===== config.mk =====
export PLATFORM = asap7
export DESIGN_NAME = ifetch_queue
export DESIGN_NICKNAME = d
export VERILOG_FILES = /design/src/rtl/ifetch_queue.sv
export SDC_FILE = /design/constraint.sdc
export NUM_CORES = 1
export LEC_CHECK = 0
export BUFFER_PORTS_ARGS = -buffer_cell BUFx2_ASAP7_75t_R
export CORE_MARGIN = 1
export CORE_UTILIZATION = 40
export CORNER = TC
export CTS_CLUSTER_DIAMETER = 50
export DETAILED_ROUTE_END_ITERATION = 16
export PLACE_DENSITY = 0.65
export SLEW_MARGIN = 20
export SYNTH_ARGS = -nofsm -noshare
export SYNTH_HDL_FRONTEND = slang
export SYNTH_SLANG_ARGS = --single-unit
export TNS_END_PERCENT = 100

===== constraint.sdc =====
# times in ps, capacitances in fF
create_clock -name clk -period 565 [get_ports clk]
set_clock_uncertainty 20 [all_clocks]
set_input_delay 169.5 -clock clk [delete_from_list [all_inputs] [get_ports clk]]
set_output_delay 169.5 -clock clk [all_outputs]
set_load 2 [all_outputs]

===== src/rtl/ifetch_queue.sv =====
// rtl/ifetch_queue.sv - fetch request issue and in-order response queue feeding decode; optional IFQ_BYPASS_EN
module ifetch_queue #(
    parameter int DEPTH = 4,
    parameter int XLEN  = 32
) (
    input  logic            clk,
    input  logic            reset_n,
    input  logic [XLEN-1:0] PCF,
    input  logic            PCSrcE,
    output logic            imem_req_valid,
    input  logic            imem_req_ready,
    output logic [XLEN-1:0] imem_req_addr,
    input  logic            imem_rsp_valid,
    input  logic [XLEN-1:0] imem_rsp_data,
    output logic            StallF,
    output logic            valid_d,
    input  logic            ready_d,
    output logic [XLEN-1:0] PCD,
    output logic [XLEN-1:0] InstrD
);
    localparam int AW = $clog2(DEPTH);
    localparam int CW = AW + 1;
    localparam logic [CW:0] DEPTH_OCC = (CW+1)'(DEPTH);

    logic [XLEN-1:0]  pc_q    [DEPTH];
    logic [XLEN-1:0]  instr_q [DEPTH];
    logic [DEPTH-1:0] filled_q;
    logic [AW-1:0]    wr_ptr, fill_ptr, rd_ptr;
    logic [CW-1:0]    count, drop_cnt, unfilled;

    logic [CW:0] occupancy;
    logic        accept, pop, head_filled;
    logic        rsp_drop, rsp_take, rsp_write, bypass_hit;

    // Slots still owed a response after a flush count against capacity.
    assign occupancy      = {1'b0, count} + {1'b0, drop_cnt};
    assign imem_req_valid = reset_n & ~PCSrcE & (occupancy < DEPTH_OCC);
    assign imem_req_addr  = PCF;
    assign accept         = imem_req_valid & imem_req_ready;
    assign StallF         = ~accept;

    assign head_filled = filled_q[rd_ptr];
    assign rsp_drop    = imem_rsp_valid & (drop_cnt != '0);
    assign rsp_take    = imem_rsp_valid & (drop_cnt == '0) & (unfilled != '0);

`ifdef IFQ_BYPASS_EN
    assign bypass_hit = (count == CW'(1)) & ~head_filled & (drop_cnt == '0) & imem_rsp_valid;
`else
    assign bypass_hit = 1'b0;
`endif

    assign valid_d   = (head_filled | bypass_hit) & ~PCSrcE;
    assign pop       = valid_d & ready_d;
    // A bypassed response that is consumed the same cycle never lands in the queue.
    assign rsp_write = rsp_take & ~PCSrcE & ~(bypass_hit & pop);

    always_comb begin
        PCD    = '0;
        InstrD = '0;
        if (valid_d) begin
            PCD    = pc_q[rd_ptr];
            InstrD = bypass_hit ? imem_rsp_data : instr_q[rd_ptr];
        end
    end

    always_ff @(posedge clk) begin
        if (accept)
            pc_q[wr_ptr] <= PCF;
        if (rsp_write)
            instr_q[fill_ptr] <= imem_rsp_data;
    end

    always_ff @(posedge clk or negedge reset_n) begin
        if (!reset_n) begin
            wr_ptr   <= '0;
            fill_ptr <= '0;
            rd_ptr   <= '0;
            count    <= '0;
            unfilled <= '0;
            drop_cnt <= '0;
            filled_q <= '0;
        end else if (PCSrcE) begin
            wr_ptr   <= '0;
            fill_ptr <= '0;
            rd_ptr   <= '0;
            count    <= '0;
            unfilled <= '0;
            filled_q <= '0;
            // Outstanding requests become drops; a response taken this cycle retires one of them.
            drop_cnt <= drop_cnt - CW'(rsp_drop) + unfilled - CW'(rsp_take);
        end else begin
            if (accept)
                wr_ptr <= wr_ptr + AW'(1);
            if (rsp_write)
                filled_q[fill_ptr] <= 1'b1;
            if (rsp_take)
                fill_ptr <= fill_ptr + AW'(1);
            if (pop) begin
                filled_q[rd_ptr] <= 1'b0;
                rd_ptr           <= rd_ptr + AW'(1);
            end
            count    <= count + CW'(accept) - CW'(pop);
            unfilled <= unfilled + CW'(accept) - CW'(rsp_take);
            drop_cnt <= drop_cnt - CW'(rsp_drop);
        end
    end
endmodule


==> summary.txt, run 1 <==
Power
  – Leak Pwr: 212 nW
  – Clk network pwr share: 0.276
  – Gate power share: 0.240
  – Tot Pwr: 1.73 mW
  – Max rail drop VDD: 4900 uV
  – Switching power: 0.461 mW
  – Power per cell area: 8250 mW/mm^2
  – Int Power: 1.27 mW
  – Net Sw Frac: 0.266
  – Seq pwr share: 0.484

Setup path
  – Slowest CP cell: DFFASRHQNx1
  – R2r setup slk: 125 ps
  – Crit Path Max Fanout: 100
  – Reg-to-reg endpoint: unfilled[2]
  – Crit end category: output pin
  – Required time of the worst setup path: 376 ps
  – Kind of critical path: reg -> out
  – Critical Path Max Stage Delay: 70 ps
  – Reg2Reg Depth: 10
  – Top Family by Delay on Critical Path: buffers and inverters
  – WP depth: 6
  – Arr. time, crit path: 382 ps
  – Crit path cell chain: BUFx3 > BUFx10 > NAND2x1 > OA211x2 > OA21x2 > BUFx2
  – WP buf/inv: 3
  – Startpoint Class: flip-flop
  – FF-to-FF Start: drop_cnt[1]

Floorplanning
  – Die Width: 23.8 um
  – Die footprint: 567 sq um
  – Rows: 80
  – Core Box Area: 470 sq um
  – Starting Density: 0.405
  – I/O pin count: 169
  – Die H: 23.8 um

Logic synthesis
  – Seq/Total Area, Yosys: 0.430
  – Post-Syn Area: 190 sq um
  – Syn_area_per_cell: 0.127 sq um
  – Share of flip-flops with an asynchronous set or reset: 0.0691
  – Synthesized flop and latch total: 275
  – Synth warn: 1
  – Post-synth cell types: 33
  – Cells after Synth: 1500
  – Most used DFF post-synth: DFFHQNx1

Global routing
  – Largest net degree at the start of global routing: 106
  – Remaining global-route overflow: 0
  – Vias in the first global route: 11.3k
  – First-pass GRT wire length: 5740 um
  – Gr usage total: 0.0761

CTS
  – CTS Buffer Depth: 3
  – Clk root buf: BUFx8
  – Hold buffer count at cts: 0
  – Clk sink count: 275
  – Worst-path clk slew: 19 ps
  – Skew-Pair Late Insertion Delay: 87 ps
  – H-tree depth: 1
  – CTS tree: built
  – TritonCTS buffer count: 17

Cells and area
  – Flip-flop and latch area: 81.9 sq um
  – Final Cell Area: 210 sq um
  – Fill count: 2299
  – Area of the multi-input gates: 90.5 sq um
  – Final layout net count: 1674
  – Ant. Diodes: 0
  – Layout cell share with drive strength beyond 1: 0.377
  – Area Overhead vs Synth: 10.4%
  – Layout Cells excl Fill: 1771
  – Final Util: 0.447

Detailed routing
  – Routed wire length: 3690 um
  – DR vias: 12.4k
  – Routed Antenna Nets: 0
  – DRT Pass-1 Iters: 4
  – Vias per cell: 6.99
  – DRC errors left: 0
  – DR WL/cell: 2.08 um
  – Initial drt markers: 309

STA
  – Slew @ Worst Pin: 193 ps
  – Slew Viols, Final: 0
  – Final period util: 1.01
  – Final Setup Violations: 7
  – Period minus WS final: 571 ps
  – Post-route setup slack: -6.23 ps
  – Rel. slew slack: 0.397
  – Final Hold Vio Count: 0
  – RSZ-0062 raised after global routing: true
  – Fmax: 1750 MHz

Place
  – I/O Buffers: 168
  – Placement Cell Area: 200 sq um
  – Final Wtd Congestion: 0.528
  – Inst Count DP: 1737
  – Dpl hpwl: 2430 um

Worst hold path
  – Hold Crit Endpoint: filled_q[0]
  – Hold Crit Class: reg -> reg
  – Hold path start: filled_q[0]
  – Hold Path Stages: 1

Status
  – Outcome: finished, violations left
  – Failing checks: negative setup slack

Flow run
  – Max Cap Viol: 0
-- worst max-delay path by stage --
stage | from | end | slack [ps]
after floorplan | PCSrcE | PCD[22] | 61
after global placement | reset_n | StallF | 34
after detailed placement | reset_n | StallF | 31
after CTS | rd_ptr[0] | PCD[5] | 1
after global routing | rd_ptr[0] | PCD[9] | -7
final | rd_ptr[0] | PCD[9] | -6
-- metal layers --
metal | routed length (um) | track usage | part of all wire
M5 | 102 | 0.0121 | 0.028
M2 | 1610 | 0.190 | 0.44
M7 | 0 | 0 | 0
M4 | 290 | 0.0211 | 0.079
M3 | 1690 | 0.148 | 0.46
M6 | 0 | 0 | 0
-- cell usage after synthesis (5+ instances only) --
| library cell | number | share of area |
|---|---|---|
| AND2x2 | 41 | 0.019 |
| AND3x1 | 7 | 0.0032 |
| AO21x1 | 169 | 0.078 |
| AO21x2 | 28 | 0.015 |
| BUFx12f | 7 | 0.0096 |
| BUFx2 | 116 | 0.044 |
| BUFx3 | 19 | 0.0087 |
| DFFASRHQNx1 | 19 | 0.038 |
| DFFHQNx1 | 256 | 0.39 |
| INVx1 | 146 | 0.034 |
| NAND2x1 | 202 | 0.093 |
| NOR2x1 | 166 | 0.076 |
| OA211x2 | 132 | 0.081 |
| OA21x2 | 135 | 0.072 |
| OAI21x1 | 5 | 0.0031 |
| OR2x2 | 6 | 0.0028 |
| OR3x1 | 8 | 0.0037 |
| OR4x1 | 5 | 0.0027 |
| XNOR2x2 | 8 | 0.0067 |
-- stage by stage --
stage	TNS (ps)	hold WS [ps]	setup slack, ps
finish	-26.7	44.7	-6.23
global route	-82.9	46.1	-6.88
CTS	0	45.0	1.39
detailed placement	0	44.5	30.7
global placement	0	44.2	33.9
floorplan	0	41.7	60.6
-- cells in the final DEF (no fill, tap or decap), types with 2 or more instances in the layout --
cell         instances
DFFHQNx1           256
NAND2x1            190
AO21x1             169
NOR2x1             166
BUFx2              152
INVx1              145
OA21x2             135
OA211x2            132
AND2x2              41
BUFx3               32
AO21x2              28
DFFASRHQNx1         19
TIEHIx1             19
BUFx6f              18
BUFx16f             15
NAND2x2             12
OR3x1                8
XNOR2x2              8
AND3x1               7
OR2x2                6
OR4x1                5
OAI21x1              5
BUFx10               4
BUFx24               4
AO32x1               3
INVx3                3
AOI21x1              3
XOR2x2               3
FAx1                 3
BUFx8                3
AOI211x1             2
AND4x1               2
INVx5                2
-- cell type report --
type / count / share of cell area
multi-input cells: 933 / 0.431
flip-flops and latches: 275 / 0.389
repair buffers: 208 / 0.0859
clock buffers: 23 / 0.0326
inverters: 147 / 0.0308
well taps: 160 / 0.0222
clock inverters: 6 / 0.00472
tie cells: 19 / 0.00395
-- power groups by stage --
stage | Clock, mW | Sequential, mW | Combinational (mW)
after floorplan | 0 | 0.849 | 0.373
after global placement | 0 | 0.857 | 0.411
after detailed placement | 0 | 0.859 | 0.411
after CTS | 0.486 | 0.840 | 0.414
after global routing | 0.503 | 0.845 | 0.439
final | 0.479 | 0.839 | 0.417
-- cells by family (layout without fill, tap and decap cells) --
logic type / count (synthesis) / count (layout) / synth area share
flops: 275 / 275 / 0.430
other cells: 1 / 19 / 0.000230
fa+ha+maj: 4 / 4 / 0.00390
xor+xnor: 11 / 11 / 0.00926
compound gates: 477 / 477 / 0.254
buf+inv: 291 / 384 / 0.0982
simple gates: 441 / 441 / 0.204
-- state kept, by name, indices dropped and copies added, names as in the netlist --
register,flops
pc_q,128
fill_ptr,2
unfilled,3
drop_cnt,3
instr_q,128
filled_q,4
rd_ptr,2
count,3
wr_ptr,2
-- what timing repair did --
item | in CTS | in global routing
gates cloned | 0 | 1
gates resized for setup | 0 | 46
pin swaps | 0 | 14
setup buffers | 2 | 2
endpoints found under the hold margin | 0 | 0
endpoints found under the setup margin | 46 | 47
Note: power is estimated with default switching activity, not from simulation.
==> run 2: changes to the inputs <==
- HOLD_SLACK_MARGIN: not set -> 5.0
- REMOVE_ABC_BUFFERS: not set -> 1
==> run 2 against run 1 <==
Effect of this change: critical endpoint unchanged; the flow now finishes without violations; design area decreased by 1.4%; global-route usage increased by 0.12 points; routed wire length increased by 0.30%; clock-buffer cell count increased by 2; via count increased by 0.64%.
==> summary.txt, run 2 (same netlist as run 1, synthesis figures left out) <==
Detailed routing
  – DRT Pass-1 Iters: 4 (unchanged)
  – DR vias: 12.5k (was 12.4k)
  – DR WL/cell: 2.10 um (was 2.08 um)
  – DRC errors left: 0 (unchanged)
  – Routed wire length: 3700 um (was 3690 um)
  – Initial drt markers: 259 (was 309)
  – Vias per cell: 7.06 (was 6.99)
  – Routed Antenna Nets: 0 (unchanged)

Cells and area
  – Layout Cells excl Fill: 1764 (was 1771)
  – Area Overhead vs Synth: 8.85% (was 10.4%)
  – Flip-flop and latch area: 81.9 sq um (unchanged)
  – Final Cell Area: 207 sq um (was 210 sq um)
  – Most common cell after layout, fill and taps aside: DFFHQNx1 (unchanged)
  – Final Util: 0.441 (was 0.447)
  – Fill count: 2311 (was 2299)
  – Layout cell share with drive strength beyond 1: 0.370 (was 0.377)
  – Biggest regs: instr_q x128, pc_q x128, filled_q x4 (unchanged)
  – Ant. Diodes: 0 (unchanged)
  – Most frequent cells in the layout: DFFHQNx1, NAND2x1, BUFx2, AO21x1, NOR2x1 (was DFFHQNx1, NAND2x1, AO21x1, NOR2x1, BUFx2)
  – Area of the multi-input gates: 90.2 sq um (was 90.5 sq um)
  – Final layout net count: 1669 (was 1674)

CTS
  – TritonCTS buffer count: 17 (unchanged)
  – Clk sink count: 275 (unchanged)
  – H-tree depth: 1 (unchanged)
  – CTS tree: built (unchanged)
  – Clk root buf: BUFx8 (unchanged)
  – Hold buffer count at cts: 0 (unchanged)
  – Worst-path clk slew: 16 ps (was 19 ps)
  – CTS Buffer Depth: 3 (unchanged)
  – Skew-Pair Late Insertion Delay: 86 ps (was 87 ps)

Worst hold path
  – Hold Path Stages: 2 (was 1)
  – Hold Crit Endpoint: pc_q[3][15] (was filled_q[0])
  – Hold Crit Class: reg -> reg (unchanged)
  – Hold path start: pc_q[3][15] (was filled_q[0])

STA
  – Post-route setup slack: 13.7 ps (was -6.23 ps)
  – Final Setup Violations: 0 (was 7)
  – Fin Setup TNS: 0 ps (was -26.7 ps)
  – Fmax: 1810 MHz (was 1750 MHz)
  – Final Hold Vio Count: 0 (unchanged)
  – Slew Viols, Final: 0 (unchanged)
  – Rel. slew slack: 0.523 (was 0.397)
  – RSZ-0062 raised after global routing: false (was true)
  – Period minus WS final: 551 ps (was 571 ps)
  – Slew @ Worst Pin: 153 ps (was 193 ps)
  – Final period util: 0.976 (was 1.01)

Floorplanning
  – Core Box Area: 470 sq um (unchanged)
  – Die Width: 23.8 um (unchanged)
  – Die H: 23.8 um (unchanged)
  – I/O pin count: 169 (unchanged)
  – Rows: 80 (unchanged)
  – Die footprint: 567 sq um (unchanged)
  – Starting Density: 0.405 (unchanged)

Global routing
  – Gr usage total: 0.0773 (was 0.0761)
  – First-pass GRT wire length: 5810 um (was 5740 um)
  – Vias in the first global route: 11.4k (was 11.3k)
  – Remaining global-route overflow: 0 (unchanged)
  – Largest net degree at the start of global routing: 116 (was 106)

Power
  – Max rail drop VDD: 4430 uV (was 4900 uV)
  – Leak Pwr: 206 nW (was 212 nW)
  – Power per cell area: 8090 mW/mm^2 (was 8250 mW/mm^2)

Setup path
  – Crit end category: output pin (unchanged)
  – Required time of the worst setup path: 376 ps (about the same)
  – Arr. time, crit path: 362 ps (was 382 ps)
  – R2r setup slk: 125 ps (about the same)
  – Kind of critical path: reg -> out (unchanged)
  – Crit Path Max Fanout: 35 (was 100)
  – FF-to-FF Start: drop_cnt[1] (unchanged)
  – Reg2Reg Depth: 10 (unchanged)
  – Reg-to-reg endpoint: unfilled[2] (unchanged)
  – Startpoint Class: flip-flop (unchanged)

Place
  – Placement Cell Area: 200 sq um (about the same)
  – Inst Count DP: 1734 (was 1737)
  – Final Wtd Congestion: 0.533 (was 0.528)
  – I/O Buffers: 168 (unchanged)
  – Dpl hpwl: 2390 um (was 2430 um)
  – Setup WS pre-CTS: 27.9 ps (was 30.7 ps)

Status
  – Outcome: finished, final reports clean (was finished, violations left)

Flow run
  – Max Cap Viol: 0 (unchanged)
==> run 2: layout make-up <==
type,instances,area share
sequential,275,0.395
tap,160,0.0225
clock inverter,2,0.000914
clock buffer,25,0.0291
timing repair buffer,203,0.0823
inverter,147,0.0312
multi-input combinational,933,0.435
tie,19,0.00401
==> run 2: worst max-delay path by stage <==
| stage | from | to | slack [ps] | cells after the start |
|---|---|---|---|---|
| 2_1_floorplan | rd_ptr[0] | PCD[31] | -801 | 4 |
| 3_3_place_gp | reset_n | StallF | 33 | 6 |
| 3_5_place_dp | reset_n | StallF | 28 | 6 |
| 4_1_cts | rd_ptr[0] | InstrD[31] | 7 | 6 |
| 5_1_grt | rd_ptr[0] | InstrD[22] | 2 | 6 |
| 6_report | rd_ptr[0] | PCD[9] | 14 | 7 |
==> run 2: what timing repair did <==
| action | CTS | global route |
|---|---|---|
| endpoints found under the setup margin | 43 | 35 |
| gates resized for setup | 0 | 11 |
| setup buffers | 1 | 1 |
| pin swaps | 0 | 5 |
| hold endpoints to repair | 0 | 0 |
| cloned | 0 | 1 |
==> run 2: metal layers <==
| metal | global-route usage | routed length, um | vias up |
|---|---|---|---|
| M3 | 0.145 | 1630 | 571 |
| M2 | 0.197 | 1620 | 6765 |
| M6 | 0 | 0 | 0 |
| M4 | 0.0228 | 330 | 86 |
| M7 | 0 | 0 | - |
| M5 | 0.0143 | 116 | 0 |
| M1 | - | - | 5034 |
==> run 2: stage by stage <==
step,hold WS (ps),power (mW)
after floorplan,41.2,1.21
after detailed placement,44.6,1.27
after global placement,44.5,1.27
after CTS,45.1,1.68
after global routing,46.3,1.73
final,44.8,1.68
==> run 2: power by group <==
group / switching [mW] / total, mW / internal, mW
logic: 0.159 / 0.414 / 0.255
clock network: 0.201 / 0.422 / 0.221
registers: 0.0872 / 0.840 / 0.753
total: 0.447 / 1.68 / 1.23
==> run 2: worst max-delay path, stage by stage (launching register included) <==
cell         delay, ps
DFFASRHQNx1         59
BUFx6f              27
NAND2x1             11
OA211x2             39
OA21x2              29
BUFx6f              24
OA21x2              37
BUFx2               21
==> run 3: changes to the inputs <==
- PLACE_DENSITY: 0.65 -> 0.67
==> run 3 against run 2 <==
Effect of this change: the flow now finishes with violations (negative setup slack); via count increased by 0.26%; flip-flop and latch count unchanged; hold slack improved by 0.072 ps; cell count increased by 0.51%; first-iteration DRC count increased by 27%; core utilization increased by 0.23 points; register-to-register slack improved by 3 ps; die area unchanged.
==> summary.txt, run 3 (same netlist as run 1, synthesis figures left out) <==
Status
  – Outcome: finished, violations left (was finished, final reports clean)
  – Failing checks: negative setup slack

Detailed routing
  – Initial drt markers: 329 (was 259)
  – Routed wire length: 3700 um (about the same)
  – Routed Antenna Nets: 0 (unchanged)
  – DRT Pass-1 Iters: 3 (was 4)
  – DR WL/cell: 2.09 um (was 2.10 um)
  – DR vias: 12.5k (about the same)
  – DRC errors left: 0 (unchanged)
  – Vias per cell: 7.04 (was 7.06)

Cells and area
  – Most common cell after layout, fill and taps aside: DFFHQNx1 (unchanged)
  – Ant. Diodes: 0 (unchanged)
  – Biggest regs: instr_q x128, pc_q x128, filled_q x4 (unchanged)
  – Final layout net count: 1677 (was 1669)
  – Area Overhead vs Synth: 9.42% (was 8.85%)
  – Layout cell share with drive strength beyond 1: 0.378 (was 0.370)
  – Most frequent cells in the layout: DFFHQNx1, NAND2x1, AO21x1, BUFx2, NOR2x1 (was DFFHQNx1, NAND2x1, BUFx2, AO21x1, NOR2x1)
  – Area of the multi-input gates: 90.5 sq um (was 90.2 sq um)
  – Fill count: 2274 (was 2311)
  – Layout Cells excl Fill: 1773 (was 1764)
  – Flip-flop and latch area: 81.9 sq um (unchanged)

CTS
  – CTS Buffer Depth: 3 (unchanged)
  – Clk sink count: 275 (unchanged)
  – Worst-path clk slew: 16 ps (about the same)
  – CTS tree: built (unchanged)
  – TritonCTS buffer count: 17 (unchanged)
  – H-tree depth: 1 (unchanged)
  – Clk root buf: BUFx8 (unchanged)
  – Skew-Pair Late Insertion Delay: 86 ps (about the same)

Setup path
  – Startpoint Class: flip-flop (unchanged)
  – Kind of critical path: reg -> out (unchanged)
  – Required time of the worst setup path: 376 ps (about the same)
  – Crit end category: output pin (unchanged)
  – Crit Path Max Fanout: 68 (was 35)
  – Critical Path Max Stage Delay: 65 ps (was 59 ps)
  – Crit path cell chain: BUFx6f > BUFx3 > BUFx10 > NAND2x1 > OA211x2 > OA21x2 > BUFx2 (was BUFx6f > NAND2x1 > OA211x2 > OA21x2 > BUFx6f > OA21x2 > BUFx2)
  – Arr. time, crit path: 406 ps (was 362 ps)
  – Slowest CP cell: DFFASRHQNx1 (unchanged)

Global routing
  – Vias in the first global route: 11.4k (about the same)
  – Largest net degree at the start of global routing: 103 (was 116)
  – Gr usage total: 0.0766 (was 0.0773)
  – Remaining global-route overflow: 0 (unchanged)
  – First-pass GRT wire length: 5780 um (was 5810 um)

STA
  – Final Setup Violations: 15 (was 0)
  – Final Hold Vio Count: 0 (unchanged)
  – Period minus WS final: 595 ps (was 551 ps)
  – Post-route setup slack: -30.1 ps (was 13.7 ps)
  – Slew Viols, Final: 0 (unchanged)
  – Final period util: 1.05 (was 0.976)
  – RSZ-0062 raised after global routing: true (was false)
  – Fmax: 1680 MHz (was 1810 MHz)
  – Rel. slew slack: 0.345 (was 0.523)
  – Fin Setup TNS: -284 ps (was 0 ps)
  – Slew @ Worst Pin: 210 ps (was 153 ps)

Power
  – Leak Pwr: 208 nW (was 206 nW)
  – Power per cell area: 8060 mW/mm^2 (was 8090 mW/mm^2)
  – Max rail drop VDD: 5280 uV (was 4430 uV)
  – Tot Pwr: 1.68 mW (about the same)

Place
  – I/O Buffers: 168 (unchanged)
  – Dpl hpwl: 2420 um (was 2390 um)
  – Final Wtd Congestion: 0.537 (was 0.533)
  – Inst Count DP: 1737 (was 1734)

Worst hold path
  – Hold Crit Class: reg -> reg (unchanged)

Floorplanning
  – Die Width: 23.8 um (unchanged)
  – Starting Density: 0.405 (unchanged)
  – I/O pin count: 169 (unchanged)
  – Core Box Area: 470 sq um (unchanged)
  – Rows: 80 (unchanged)
  – Die H: 23.8 um (unchanged)
  – Die footprint: 567 sq um (unchanged)

Flow run
  – Max Cap Viol: 0 (unchanged)
run 3: final cells by class:
cell class / count / area share
sequential: 275 / 0.393
multi-input combinational: 933 / 0.434
clock buffer: 25 / 0.0293
clock inverter: 3 / 0.00224
tie: 19 / 0.00399
tap: 160 / 0.0224
inverter: 147 / 0.0311
timing repair buffer: 211 / 0.0837
run 3: timing repair:
| item | in CTS | in global routing |
|---|---|---|
| pin swaps | 0 | 12 |
| hold buffers | 0 | 0 |
| resized for setup | 0 | 18 |
| setup buffers | 2 | 5 |
| gates cloned | 0 | 1 |
| setup endpoints to repair | 64 | 42 |
run 3: layer usage:
metal  track usage  part of all wire  wire, um  up-vias
M1               -                 -         -     5051
M2           0.194              0.44      1620     6788
M3           0.148              0.45      1670      563
M4          0.0200             0.084       311       87
M5          0.0123             0.027        99        0
M6               0                 0         0        0
M7               0                 0         0        -
run 3: per-stage QoR:
stage / util / instance area, sq um / hold slack [ps] / setup slack (ps)
floorplan: - / 179 / 41.2 / -801
global placement: 0.425 / 200 / 44.5 / 33.8
detailed placement: 0.425 / 200 / 44.4 / 29.6
CTS: 0.440 / 207 / 45.0 / 8.25
global route: 0.443 / 208 / 46.3 / -10.7
finish: 0.443 / 208 / 44.8 / -30.1
run 3: critical path: cells and delay by family, from the launching register on:
kind	cells	cell delay, ps
buffers and inverters	4	92
and+or+nand+nor	1	41
DFF	1	65
AOI/OAI and AO/OA	2	59
run 3: final timing paths:
check / startpoint / end / slack [ps] / cells after the start
max: rd_ptr[0] / InstrD[24] / -30 / 7
min: pc_q[3][7] / pc_q[3][7] / 45 / 2
min reg2reg: pc_q[3][7] / pc_q[3][7] / 45 / 2
min in group asynchronous: reset_n / drop_cnt[0] / 83 / 2
max in group asynchronous: reset_n / rd_ptr[1] / 418 / 2
max reg2reg: count[1] / unfilled[2] / 128 / 10
run 3: where the power goes:
| group | leakage [nW] | switching (mW) | internal, mW |
|---|---|---|---|
| clock network | 9.59 | 0.201 | 0.225 |
| logic | 139 | 0.158 | 0.255 |
| registers | 58.5 | 0.0880 | 0.752 |
